**src/rtl/sd_read_arbiter.sv**
```systemverilog
// sd_read_arbiter: round-robin sharing of one SD CMD17 single-block read engine between two requesters.
// Define SD_ARB_BYTE_ADDR_EN to shift the block number into a byte address for standard-capacity cards.
module sd_read_arbiter #(
  parameter int BLOCK_BYTES = 512,
  parameter int TIMEOUT_W   = 16,
  parameter int MAX_RETRY   = 3
) (
  input  logic        clk,
  input  logic        rst,
  input  logic [1:0]  req,
  input  logic [31:0] addr0,
  input  logic [31:0] addr1,
  output logic [1:0]  ack,
  output logic [1:0]  err,
  output logic        busy,
  output logic [7:0]  data_out,
  output logic        data_out_valid,
  output logic        data_owner,
  output logic [6:0]  sd_cmd,
  output logic [31:0] sd_address,
  output logic        sd_en,
  input  logic        sd_rdy,
  input  logic        sd_valid_status,
  input  logic [6:0]  sd_resp_status,
  input  logic [7:0]  sd_data_in,
  input  logic        sd_data_in_valid
);
  localparam int BW = $clog2(BLOCK_BYTES + 1);
  localparam int RW = $clog2(MAX_RETRY + 2);
  typedef enum logic [2:0] {IDLE, ISSUE, WAIT_RESP, DATA, DONE} state_t;
  state_t state;
  logic owner, last, grant, tmo_full, last_byte, fail;
  logic [BW-1:0] byte_cnt;
  logic [TIMEOUT_W-1:0] tmo;
  logic [RW-1:0] retry;
  logic [31:0] gaddr, addr_x;
  always_comb begin
    grant = &req ? ~last : req[1];
    gaddr = grant ? addr1 : addr0;
    tmo_full = &tmo;
    last_byte = byte_cnt == BW'(BLOCK_BYTES - 1);
    // status beats timeout, and an arriving byte beats timeout
    fail = state == WAIT_RESP ? (sd_valid_status ? |sd_resp_status : tmo_full)
                              : state == DATA && !sd_data_in_valid && tmo_full;
  end
`ifdef SD_ARB_BYTE_ADDR_EN
  assign addr_x = {gaddr[22:0], 9'b0};
`else
  assign addr_x = gaddr;
`endif
  always_ff @(posedge clk or negedge rst) begin
    if (!rst) begin
      state <= IDLE;
      owner <= 1'b0;
      last <= 1'b1;
      byte_cnt <= '0;
      tmo <= '0;
      retry <= '0;
      ack <= '0;
      err <= '0;
      busy <= 1'b0;
      data_out <= '0;
      data_out_valid <= 1'b0;
      data_owner <= 1'b0;
      sd_cmd <= '0;
      sd_address <= '0;
      sd_en <= 1'b0;
    end else begin
      sd_en <= 1'b0;
      ack <= '0;
      err <= '0;
      data_out_valid <= 1'b0;
      if (state == WAIT_RESP || state == DATA) tmo <= tmo_full ? tmo : tmo + 1'b1;
      if (fail) begin
        if (retry < RW'(MAX_RETRY)) begin
          retry <= retry + 1'b1;
          state <= ISSUE;
        end else begin
          state <= DONE;
          ack[owner] <= 1'b1;
          err[owner] <= 1'b1;
          sd_cmd <= '0;
          sd_address <= '0;
        end
      end else begin
        case (state)
          IDLE: if (|req) begin
            owner <= grant;
            sd_address <= addr_x;
            sd_cmd <= 7'd17;
            busy <= 1'b1;
            state <= ISSUE;
          end
          ISSUE: if (sd_rdy) begin
            sd_en <= 1'b1;
            tmo <= '0;
            state <= WAIT_RESP;
          end
          WAIT_RESP: if (sd_valid_status) begin
            byte_cnt <= '0;
            state <= DATA;
          end
          DATA: if (sd_data_in_valid) begin
            data_out <= sd_data_in;
            data_out_valid <= 1'b1;
            data_owner <= owner;
            byte_cnt <= byte_cnt + 1'b1;
            tmo <= '0;
            if (last_byte) begin
              state <= DONE;
              ack[owner] <= 1'b1;
              sd_cmd <= '0;
              sd_address <= '0;
            end
          end
          DONE: begin
            last <= owner;
            busy <= 1'b0;
            retry <= '0;
            state <= IDLE;
          end
          default: state <= IDLE;
        endcase
      end
    end
  end
endmodule

```
**config.mk**
```make
export PLATFORM = ihp-sg13g2
export DESIGN_NAME = sd_read_arbiter
export DESIGN_NICKNAME = d
export VERILOG_FILES = /design/src/rtl/sd_read_arbiter.sv
export SDC_FILE = /design/constraint.sdc
export NUM_CORES = 1
export LEC_CHECK = 0
export BUFFER_PORTS_ARGS = -buffer_cell sg13g2_buf_2
export CORE_MARGIN = 22
export CORE_UTILIZATION = 25
export DETAILED_ROUTE_END_ITERATION = 16
export REMOVE_ABC_BUFFERS = 1
export SLEW_MARGIN = 20
export SYNTH_ARGS = -nofsm -noshare
export SYNTH_HDL_FRONTEND = slang
export SYNTH_SLANG_ARGS = --single-unit
export TNS_END_PERCENT = 50
```
**constraint.sdc**
```tcl
create_clock -name clk -period 1.7 [get_ports clk]
set_input_delay 0.17 -clock clk [delete_from_list [all_inputs] [get_ports clk]]
set_output_delay 0.17 -clock clk [all_outputs]
set_load 0.01 [all_outputs]
```
# ---- Yosys cells after proc, flatten, opt, wreduce, memory -nomap -nowiden
# Index checks and enable logic that the tools add are counted.
dict set report classes {
  add_sub_neg 3
  magnitude_cmp 3
  n_eq_ne 15
  n_mux 52
  n_bitwise 2
  reduce_logical 22
}
# operator n
set op_table {}
lappend op_table {{$mux 32} 6}
lappend op_table {{$mux 16} 5}
lappend op_table {{$pmux 32 s2} 1}
lappend op_table {{$mux 7} 5}
lappend op_table {{$pmux 16 s2} 1}
lappend op_table {{$mux 3} 10}
lappend op_table {{$mux 10} 2}
lappend op_table {{$pmux 10 s2} 1}
lappend op_table {{$add 16x1->16 const B} 1}
lappend op_table {{$reduce_and 16->1} 1}
lappend op_table {{$ne 3x3->1 const B} 5}
lappend op_table {{$pmux 7 s2} 1}
lappend op_table {{$mux 2} 6}
lappend op_table {{$pmux 3 s4} 1}
lappend op_table {{$mux 1} 11}
lappend op_table {{$add 10x1->10 const B} 1}
lappend op_table {{$eq 10x9->1 const B} 1}
lappend op_table {{$reduce_and 5->1} 2}
lappend op_table {{$reduce_and 3->1} 3}
lappend op_table {{$ne 2x2->1 const B} 4}
lappend op_table {{$reduce_or 7->1} 1}
lappend op_table {{$eq 3x2->1 const B} 2}
lappend op_table {{$reduce_and 2->1} 3}
lappend op_table {{$reduce_bool 2->1} 3}
lappend op_table {{other kinds (17)} 20}
dict set report totals {
  ff_bits 89
  out_inout_bits 55
}

# ---- Depth between registers and ports, before layout
# Gate-level depths: netlist (run 1).
dict set report depth {
  ltp_word 8
  mapped_depth 9
  ltp_nobuf 5
}

# ---- Least setup slack after synthesis (run 1)
# OpenSTA, ideal clock, no wires.
dict set report synth_path {
  path_kind {register to register}
  startpoint {register tmo[12]}
  endpoint {register sd_address[30]}
  arrival_time_ps 1064
  required_ps 1578
  path_slack_ps 514
  path_stages_with_launch 8
  n_path_buf 2
  synth_period_minus_slack_ps 1186
  path_cell_list {dfrbpq_1 > nand4_1 > nor4_2 > nand3_1 > nand4_1 > buf_8 > buf_16 > o21ai_1}
}
dict set report synth_between {
  elab_chain_cells 5
  word_cells_on_any_way 11
}
# item line
set synth_rtl {}
lappend synth_rtl {{start: declaration} 34} ;# logic [TIMEOUT_W-1:0] tmo;
lappend synth_rtl {{start signal: assignment} 73} ;# if (state == WAIT_RESP || state == DATA) tmo <= tmo_full ? tmo : tmo + 1'b1;
lappend synth_rtl {{$reduce_and 16->1 (*)} 40} ;# tmo_full = &tmo;
lappend synth_rtl {{$mux 1 or $logic_and 1x1->1 (tied branches)} {43, 44}}
lappend synth_rtl {{$mux 1 (*)} 43} ;# fail = state == WAIT_RESP ? (sd_valid_status ? |sd_resp_status : tmo_full)
lappend synth_rtl {{$ne 3x3->1 (no line) (tied with other cells)} --}
lappend synth_rtl {{$reduce_and 5->1 (no line)} --}
lappend synth_rtl {{end signal: assignment} 89} ;# sd_address <= addr_x;
lappend synth_rtl {{end: declaration} 20} ;# output logic [31:0] sd_address,
# Every way passes the cells marked *; elsewhere a longest branch is shown, timed or not.
# A chain may end at the register's enable or synchronous reset.

# ---- Worst setup path in the final report (run 1)
dict set report layout_path {
  startpoint {register state[1]}
  endpoint {register data_out[7]}
}
dict set report layout_between {
  elab_chain_cells 6
  word_cells_on_any_way 7
}
# item line
set layout_rtl {}
lappend layout_rtl {{start: declaration} 31} ;# state_t state;
lappend layout_rtl {{start signal: assignment} 53} ;# state <= IDLE;
lappend layout_rtl {{start signal: assignment} 77} ;# state <= ISSUE;
lappend layout_rtl {{start signal: assignment} 79} ;# state <= DONE;
lappend layout_rtl {{$eq 3x2->1} {44, 86}}
lappend layout_rtl {{$logic_and 1x1->1 (2 in series)} 44} ;# : state == DATA && !sd_data_in_valid && tmo_full;
lappend layout_rtl {{$mux 1} 43}
lappend layout_rtl {{$not 1->1 (no line)} --}
lappend layout_rtl {{$reduce_and 3->1 (no line) (*)} --}
lappend layout_rtl {{end signal: assignment} 104} ;# data_out <= sd_data_in;
lappend layout_rtl {{end: declaration} 16} ;# output logic [7:0] data_out,
# Marked as above.

==> impl_results.md, run 1 <==
- Switching share of total power: 24.6%
- Yosys top cell area share: 52.4%
- Hold Crit Start: sd_data_in[6]
- Clock sinks: 83
- Mux share of post-synthesis cell area: 11.0%
- P per Cell Area: 782 nW/µm²
- Simple-gate share of the synthesized area: 12.9%
- Total power: 0.00769 W
- Fin area: 9840 µm²
- Filler cell count: 1994
- Delay of the slowest cell on the worst path: 250 ps
- WHS: 67.3 ps
- Worst skew pair latency: 290 ps
- Placed cell area: 9020 µm²
- # diodes: 0
- WL/cell: 27.3 µm
- Commonest non-fill, non-tap cell in the layout: buf_2
- Synth area leader: dfrbpq_1
- Die Area: 48500 µm²
- XOR/XNOR Fraction of Synth Area: 1.50%
- Fin. Hold Viols: 0
- RR Endpoint: data_out[7]
- Initial Utilization: 25.4%
- Hold endpoint: data_out[6]
- Slew headroom: 85.4%
- FF-to-FF setup slack: 260 ps
- Max Slew Vio Count: 0
- Register area share after synthesis: 52.4%
- Max-fanout violation count: 1
- FF-to-FF Start: state[1]
- Max Cap Viol: 0
- TritonCTS buffer count: 17
- Area of the multi-input gates: 3040 µm²
- Synth cell types: 36
- Data arrival, critical path: 1610 ps
- Hold-fix buffers at CTS: 0
- Port bufs: 135
- Pre-antenna DRT Iters: 4
- Fin crit share: 84.5%
- Number of synthesized register bits: 83
- Req. time, crit path: 1870 ps
- Chip Height: 220 µm
- Core region area: 30600 µm²
- Final GP Congestion: 0.574
- Final setup vio count: 0
- Drt total wl: 16.9 mm
- Commonest non-fill, non-tap cells in the layout: 139 x buf_2, 83 x dfrbpq_1, 55 x inv_1, 52 x o21ai_1, 48 x buf_1
- Hold crit path type: input port to register
- CP Class: register to register
- Cell mode on critical path: buf_1
- Worst-path clk slew: 30 ps
- Worst path slowest cell: buf_1
- Worst path cell trace: buf_1 > nand3b_1 > nor2_1 > buf_1 > buf_1 > mux2_1
- Longest Clk Path Bufs: 2
- FF-to-FF path depth: 6
- Failing checks: fanout limit
- Flop pwr share: 49.6%
- Internal: 0.00580 W
- Post-CTS Setup Inserts: 0
- Final Core Density: 32.1%
- Leak: 1360 nW
- Fin nets: 695
- Status: complete, but fails checks
- Post-DRT Antenna Nets: 0
- Vias per cell: 5.73
- Largest fanout on the critical path: 8
- Post-DP HPWL: 13.6 mm
- Final Skew: 7.04 ps
- Hold path depth: 2
- Well-tap cell count: 0
- Peak supply drop: 8020 µV
- Fmax: 0.696 GHz
- Crit path max-delay family: buffers and inverters
- Largest net degree at the start of global routing: 17
- Antenna violations before repair: 0
- CTS tree: done
- # DRC: 0
- H-Tree Depth: 4
- Netlist Area Pre-Place: 7770 µm²
- CTS root buffer: buf_8
- CP Launch Type: register
- Combinational family with the most area after synthesis: compound AO/OA/AOI/OAI gates
- Cell Rows: 46
- Switch Pwr: 0.00189 W
- Post-CTS Resized: 0
- RSZ-0062 raised after global routing: false
- Synth area leaders: dfrbpq_1 52%, mux2_1 11%, o21ai_1 6.1%
- Total track usage: 4.58%
- Vias: 3550
- Area Growth Syn to Fin: 26.7%
- FF/Latch Area: 4070 µm²
- Vias in the first global route: 3801
- Synth warn: 1
- GRT overflow: 0
- Share of total power in combinational logic: 23.5%
- Syn_area_per_cell: 18.0 µm²
- Drt first-iter violations: 134
- Post-synthesis compound-gate area fraction: 13.8%
- WP buf/inv: 3
- First-pass GRT wire length: 25.4 mm
- Worst Tran Pin Value: 366 ps
- Setup_tns: 0 ps
- Clk pwr share: 27.0%
- Final period demand of the worst path: 1440 ps
- CP endpoint kind: register
- Mapped Cells: 432
- Share of layout cells above drive strength 1: 26.6%
- IO Count: 141
- DIE WIDTH: 220 µm
[worst register-to-register path, stage by stage (launching register included)]
cell and delay [ps]:
dfrbpq_1 210, buf_1 170, nand3b_1 130, nor2_1 150, buf_1 200, buf_1 250, mux2_1 210
[stage by stage]
stage / std cells / worst slack (ps)
6_report: 620 / 264
4_1_cts: 620 / 254
5_1_grt: 620 / 134
3_5_place_dp: 590 / 230
2_1_floorplan: 401 / -362
3_3_place_gp: 590 / 269
[cell families after synthesis]
logic type / count (synthesis)
compound gates: 110
xor+xnor: 8
buf+inv: 77
flops: 83
mux: 46
other cells: 1
simple gates: 107
[Yosys cell counts]
master and count:
xor2_1 3, dfrbpq_1 83, a221oi_1 1, o21ai_1 52
mux2_1 45, nor2_1 24, and4_2 1, nand3b_1 3
nand2_2 1, a22oi_1 34, nand2b_2 1, a21o_1 2
buf_1 22, buf_8 1, buf_2 5, tielo 1
nor4_2 1, a21oi_1 21, and3_1 2, nand3_1 13
nand4_1 10, buf_4 4, nor3_2 2, and4_1 2
nand2_1 13, nor2b_1 6, xnor2_1 5, mux4_1 1
and2_1 9, nor3_1 9, or2_1 4, inv_1 42
nand2b_1 3, nor2_2 1, nor4_1 2, buf_16 3
[power groups by stage]
stage               combinational, W  clock, W  sequential, W
global placement             0.00182         0        0.00382
global route                 0.00201   0.00218        0.00388
finish                       0.00181   0.00207        0.00381
detailed placement           0.00182         0        0.00384
floorplan                   0.000925         0        0.00388
CTS                          0.00184   0.00212        0.00382
[worst max-delay path by stage]
stage / end / slack, ps / from / cells after the start
finish: data_out[7] / 260 / state[1] / 6
global placement: data_out[5] / 270 / state[1] / 6
floorplan: sd_address[0] / -360 / state[2] / 5
CTS: sd_address[20] / 250 / tmo[4] / 7
global route: sd_address[20] / 130 / tmo[4] / 7
detailed placement: sd_address[20] / 230 / sd_resp_status[3] / 8
[routing by layer]
| layer | track usage (%) | vias to the layer above | share of wire (%) | wire length, µm |
|---|---|---|---|---|
| Metal5 | 0 | - | 0 | 0 |
| Metal4 | 0 | 0 | 0.88 | 149 |
| Metal3 | 7.59 | 41 | 46 | 7760 |
| Metal2 | 11.1 | 1578 | 53 | 9010 |
| Metal1 | - | 1931 | - | - |
[area by class of cell]
class / instances / area share, %
Clock buffer: 17 / 7.62
Clock inverter: 13 / 0.719
Inverter: 42 / 2.32
Multi-Input combinational cell: 271 / 30.9
Sequential cell: 83 / 41.3
Tie cell: 5 / 0.369
Timing Repair Buffer: 189 / 16.7
[registers in the layout, summed over array words and instances (netlist names), 2 cells and up]
register    cells
sd_address     32
tmo            16
byte_cnt       10
data_out        8
retry           3
state           3
ack             2
err             2
No activity file was read; power rests on OpenSTA's default activity.
==> inputs of run 2 (changes only) <==
==> constraint.sdc (replaced) <==
create_clock -name clk -period 1.25 [get_ports clk]
set_input_delay 0.125 -clock clk [delete_from_list [all_inputs] [get_ports clk]]
set_output_delay 0.125 -clock clk [all_outputs]
set_load 0.01 [all_outputs]
==> run 2 against run 1 <==
The flow still finishes with violations (fanout limit). Die area unchanged. Sequential power up 35%. Maximum frequency up 17%. Clock skew up 2.2 ps. Critical path depth up 1. Via count up 3.4%. Flip-flop and latch count unchanged. Largest power group unchanged. Highest routed layer unchanged.
==> impl_results.md, run 2 (synthesis gave the netlist of run 1 again) <==
- FF-to-FF Start: state[0]
- Pre-CTS WS: -24.7 ps
- Vias: 3671
- Vias in the first global route: 3881
- Commonest non-fill, non-tap cell in the layout: buf_2
- Peak supply drop: 8690 µV
- Total power: 0.0108 W
- Final period demand of the worst path: 1230 ps
- # diodes: 0
- Setup crit start: state[0]
- Regs by FF count: sd_address: 32 flops, tmo: 16 flops, byte_cnt: 10 flops
- Drt first-iter violations: 89
- Initial Utilization: 25.4%
- IO Count: 141
- Post-DRT Antenna Nets: 0
- WL/cell: 26.3 µm
- Worst skew pair latency: 300 ps
- Hold crit path type: input port to register
- Commonest non-fill, non-tap cells in the layout: 151 x buf_2, 77 x dfrbpq_1, 55 x inv_1, 52 x o21ai_1, 50 x buf_1
- Pre-antenna DRT Iters: 4
- Worst Tran Pin Value: 243 ps
- Max Slew Vio Count: 0
- CP endpoint: sd_address[15]
- WHS: 24.2 ps
- Post-Place Cells: 614
- Setup ws final: 20.8 ps
- CP Launch Type: register
- CTS tree: done
- Area of the multi-input gates: 3060 µm²
- Largest net degree at the start of global routing: 17
- Fin crit share: 98.3%
- Data arrival, critical path: 1390 ps
- Max-fanout violation count: 1
- DIE WIDTH: 220 µm
- First-pass GRT wire length: 25.8 mm
- Die Area: 48500 µm²
- Fmax: 0.814 GHz
- Longest Clk Path Bufs: 2
- Area Growth Syn to Fin: 34.0%
- Chip Height: 220 µm
- TritonCTS buffer count: 17
- Cell Rows: 46
- Failing checks: fanout limit
- Well-tap cell count: 0
- Hold Crit Start: sd_data_in[0]
- RR Endpoint: sd_address[15]
- Drt total wl: 17.2 mm
- Slew headroom: 90.3%
- Status: complete, but fails checks
- Port bufs: 135
- H-Tree Depth: 4
- Finished Layout Cells: 654
- Vias per cell: 5.61
- # DRC: 0
- Fin. Hold Viols: 0
- Leak: 1340 nW
- P per Cell Area: 1040 nW/µm²
- FF/Latch Area: 4080 µm²
- Fin nets: 729
- Final Skew: 9.26 ps
- RSZ-0062 raised after global routing: true
- Antenna violations before repair: 0
- CTS root buffer: buf_8
- FF-to-FF setup slack: 20 ps
- Filler cell count: 1952
- Core region area: 30600 µm²
- CP Class: register to register
- Max Cap Viol: 0
- Largest fanout on the critical path: 8
- Worst-path clk slew: 30 ps
- Largest register FFs: 32
- Reg with most FFs: sd_address
- FF-to-FF path depth: 7
- Req. time, crit path: 1420 ps
- Final GP Congestion: 0.572
- Total track usage: 4.62%
- Hold path depth: 2
- Share of layout cells above drive strength 1: 31.3%
- Post-DP HPWL: 13.9 mm
- CP endpoint kind: register
- Final Core Density: 34.0%
- Final setup vio count: 0
- Clock sinks: 83
- GRT overflow: 0
==> run 2: cell count changes in the layout (fill, tap and decap cells not counted), sizes merged <==
| cell | change |
|---|---|
| buf | +31 |
| dlygate4sd3 | +3 |
==> run 2: repair_timing <==
item                                    4_1_cts  5_1_grt
hold buffers                                  2        1
setup buffers                                 2        6
pin swaps                                     2        4
resized for setup                             3       16
endpoints found under the setup margin       11       61
hold endpoints to repair                      2        1
==> run 2: area by class of cell <==
type / instances / share of cell area (%)
Clock buffer: 17 / 7.20
Timing Repair Buffer: 223 / 21.0
Inverter: 42 / 2.20
Tie cell: 5 / 0.349
Sequential cell: 83 / 39.2
Clock inverter: 13 / 0.680
Multi-Input combinational cell: 271 / 29.4
==> run 2: critical path: stages, from the launching register on <==
cell and delay (ps):
dfrbpq_2 200, mux2_1 180, nor4_2 180, nand3_1 140, nand4_1 80, buf_4 130, buf_4 130, o21ai_1 70
==> run 2: worst min-delay path by stage <==
stage                             end
after floorplan                ack[0]
after global placement           last
after detailed placement         last
after CTS                 data_out[6]
after global routing      data_out[0]
final                     data_out[0]
==> run 2: metal layers <==
layer / vias up / routed length, µm / track usage [%] / part of all wire (%)
Metal4: 0 / 126 / 0 / 0.73
Metal5: - / 0 / 0 / 0
Metal1: 1999 / - / - / -
Metal2: 1639 / 9270 / 11.1 / 54
Metal3: 33 / 7800 / 7.76 / 45
==> run 2: stage by stage <==
step           cell area, µm²  TNS, ps
2_1_floorplan            7370   -40760
3_3_place_gp             9430     -107
3_5_place_dp             9430     -106
4_1_cts                 10300        0
5_1_grt                 10400    -1120
6_report                10400        0
==> run 2: where the power goes <==
| group | internal, W | total [W] | switching (W) |
|---|---|---|---|
| clock | 0.00194 | 0.00280 | 0.000858 |
| sequential | 0.00480 | 0.00516 | 0.000366 |
| combinational | 0.00146 | 0.00286 | 0.00141 |
==> inputs of run 3 (changes only) <==
--- a/config.mk
+++ b/config.mk
@@ -9,7 +9,9 @@
 export CORE_MARGIN = 22
 export CORE_UTILIZATION = 25
 export DETAILED_ROUTE_END_ITERATION = 16
+export PLACE_DENSITY = 0.47
 export REMOVE_ABC_BUFFERS = 1
+export SETUP_SLACK_MARGIN = 0.02
 export SLEW_MARGIN = 20
 export SYNTH_ARGS = -nofsm -noshare
 export SYNTH_HDL_FRONTEND = slang
==> run 3 against run 2 <==
The flow still finishes with violations (fanout limit). Die area stayed put. Flip-flop and latch count did not move. Register-to-register slack improved by 30 ps. Wire length grew 7.2%. Count of clock-buffer cells in the layout stayed put. Cell count grew 0.92%. Sequential power about the same. Core utilization fell by 0.14 points. Clock power barely moved. Critical path type unchanged. Critical endpoint is now sd_address[14]. Largest cell class unchanged. Largest power group unchanged. Highest routed layer unchanged.
==> impl_results.md, run 3 (synthesis gave the netlist of run 1 again) <==
- Vias per cell: 5.74
- Hold crit path type: input port to register
- # diodes: 0
- TritonCTS buffer count: 17
- Largest fanout on the critical path: 8
- Flop pwr share: 47.5%
- Core region area: 30600 µm²
- Clock sinks: 83
- FF/Latch Area: 4070 µm²
- Status: complete, but fails checks
- Largest net degree at the start of global routing: 17
- Hold Crit Start: sd_data_in[0]
- Fin. Hold Viols: 0
- Peak supply drop: 8590 µV
- Drt first-iter violations: 160
- Data arrival, critical path: 1390 ps
- Total power: 0.0109 W
- Max Cap Viol: 0
- Req. time, crit path: 1440 ps
- WHS: 19.0 ps
- Final Skew: 14.0 ps
- FF-to-FF setup slack: 50 ps
- CTS root buffer: buf_8
- Clk pwr share: 25.9%
- FF-to-FF Start: tmo[4]
- # DRC: 0
- Final setup vio count: 0
- Vias: 3787
- Switching share of total power: 24.7%
- DIE WIDTH: 220 µm
- Largest register FFs: 32
- Antenna violations before repair: 0
- CP Class: register to register
- Final GP Congestion: 0.560
- CP Launch Type: register
- Failing checks: fanout limit
- Drt total wl: 18.4 mm
- RSZ-0062 raised after global routing: true
- Post-DRT Antenna Nets: 0
- Leak: 1330 nW
- Placed cell area: 9360 µm²
- First-pass GRT wire length: 27.5 mm
- GRT overflow: 0
- Setup crit start: tmo[4]
- Fin nets: 735
- P per Cell Area: 1050 nW/µm²
- Slew headroom: 91.0%
- Internal: 0.00818 W
- Area of the multi-input gates: 3060 µm²
- Regs by FF count: sd_address: 32 flops, tmo: 16 flops, byte_cnt: 10 flops
- Initial Utilization: 25.4%
- Fin crit share: 96.1%
- Final Core Density: 33.8%
- Fin area: 10400 µm²
- Worst-path clk slew: 30 ps
- Chip Height: 220 µm
- Switch Pwr: 0.00269 W
- Fmax: 0.832 GHz
- Port bufs: 135
- Share of layout cells above drive strength 1: 29.8%
- Reg with most FFs: sd_address
- Die Area: 48500 µm²
- Vias in the first global route: 3963
- CP endpoint kind: register
- Max-fanout violation count: 1
- WL/cell: 27.9 µm
- Well-tap cell count: 0
- Commonest non-fill, non-tap cell in the layout: buf_2
- Metal3 wire length: 8.17 mm
- Post-DP HPWL: 15.0 mm
- Share of total power in combinational logic: 26.5%
- IO Count: 141
- Filler cell count: 2011
- Commonest non-fill, non-tap cells in the layout: 151 x buf_2, 81 x dfrbpq_1, 59 x buf_1, 55 x inv_1, 52 x o21ai_1
- Worst Tran Pin Value: 226 ps
- WL Metal4: 109 µm
- Worst skew pair latency: 310 ps
- Cell Rows: 46
- Longest Clk Path Bufs: 2
- H-Tree Depth: 4
- Pre-antenna DRT Iters: 4
- CTS tree: done
- Area Growth Syn to Fin: 33.4%
- Final period demand of the worst path: 1200 ps
- Total track usage: 5.09%
- Wire length on Metal2: 10.2 mm
- Max Slew Vio Count: 0
## run 3: timing repair
item,4_1_cts,5_1_grt
setup buffers,2,7
hold buffers,3,0
setup endpoints to repair,33,51
endpoints found under the hold margin,3,0
pin swaps,4,10
gates resized for setup,4,14
## run 3: critical path: stages, from the launching register on
cell and delay [ps]:
dfrbpq_1 180, nand4_1 190, nor3_2 180, nand3_1 130, nand4_1 70, buf_4 140
buf_4 130, o21ai_1 60
## run 3: power groups by stage
stage                     combinational (W)  clock, W  sequential, W
after floorplan                     0.00126         0        0.00527
after CTS                           0.00281   0.00288        0.00517
after global placement              0.00273         0        0.00519
after detailed placement            0.00277         0        0.00520
after global routing                0.00319   0.00299        0.00524
final                               0.00288   0.00282        0.00516
## run 3: metal layers
layer | GRT usage (%) | vias to the layer above | part of all wire, %
Metal5 | 0 | - | 0
Metal4 | 0 | 0 | 0.59
Metal3 | 8.15 | 26 | 44
Metal2 | 12.7 | 1746 | 55
Metal1 | - | 2015 | -
## run 3: cell type report
class / instances / share of cell area (%)
Timing Repair Buffer: 229 / 20.8
Clock buffer: 17 / 7.23
Sequential cell: 83 / 39.3
Clock inverter: 13 / 0.683
Tie cell: 5 / 0.350
Inverter: 42 / 2.21
Multi-Input combinational cell: 271 / 29.5
## run 3: final timing paths
path	end	cells after the start
min reg2reg	busy	2
min	data_out[0]	2
max in group asynchronous	retry[2]	3
max	sd_address[14]	7
min in group asynchronous	tmo[8]	1
max reg2reg	sd_address[14]	7
## run 3: per-stage QoR
step,setup WS (ps),TNS [ps],std cells
2_1_floorplan,-812,-40760,401
3_3_place_gp,-2.92,-2.92,619
3_5_place_dp,-47.5,-926,619
4_1_cts,19.5,0,654
5_1_grt,-32.0,-358,660
6_report,48.2,0,660
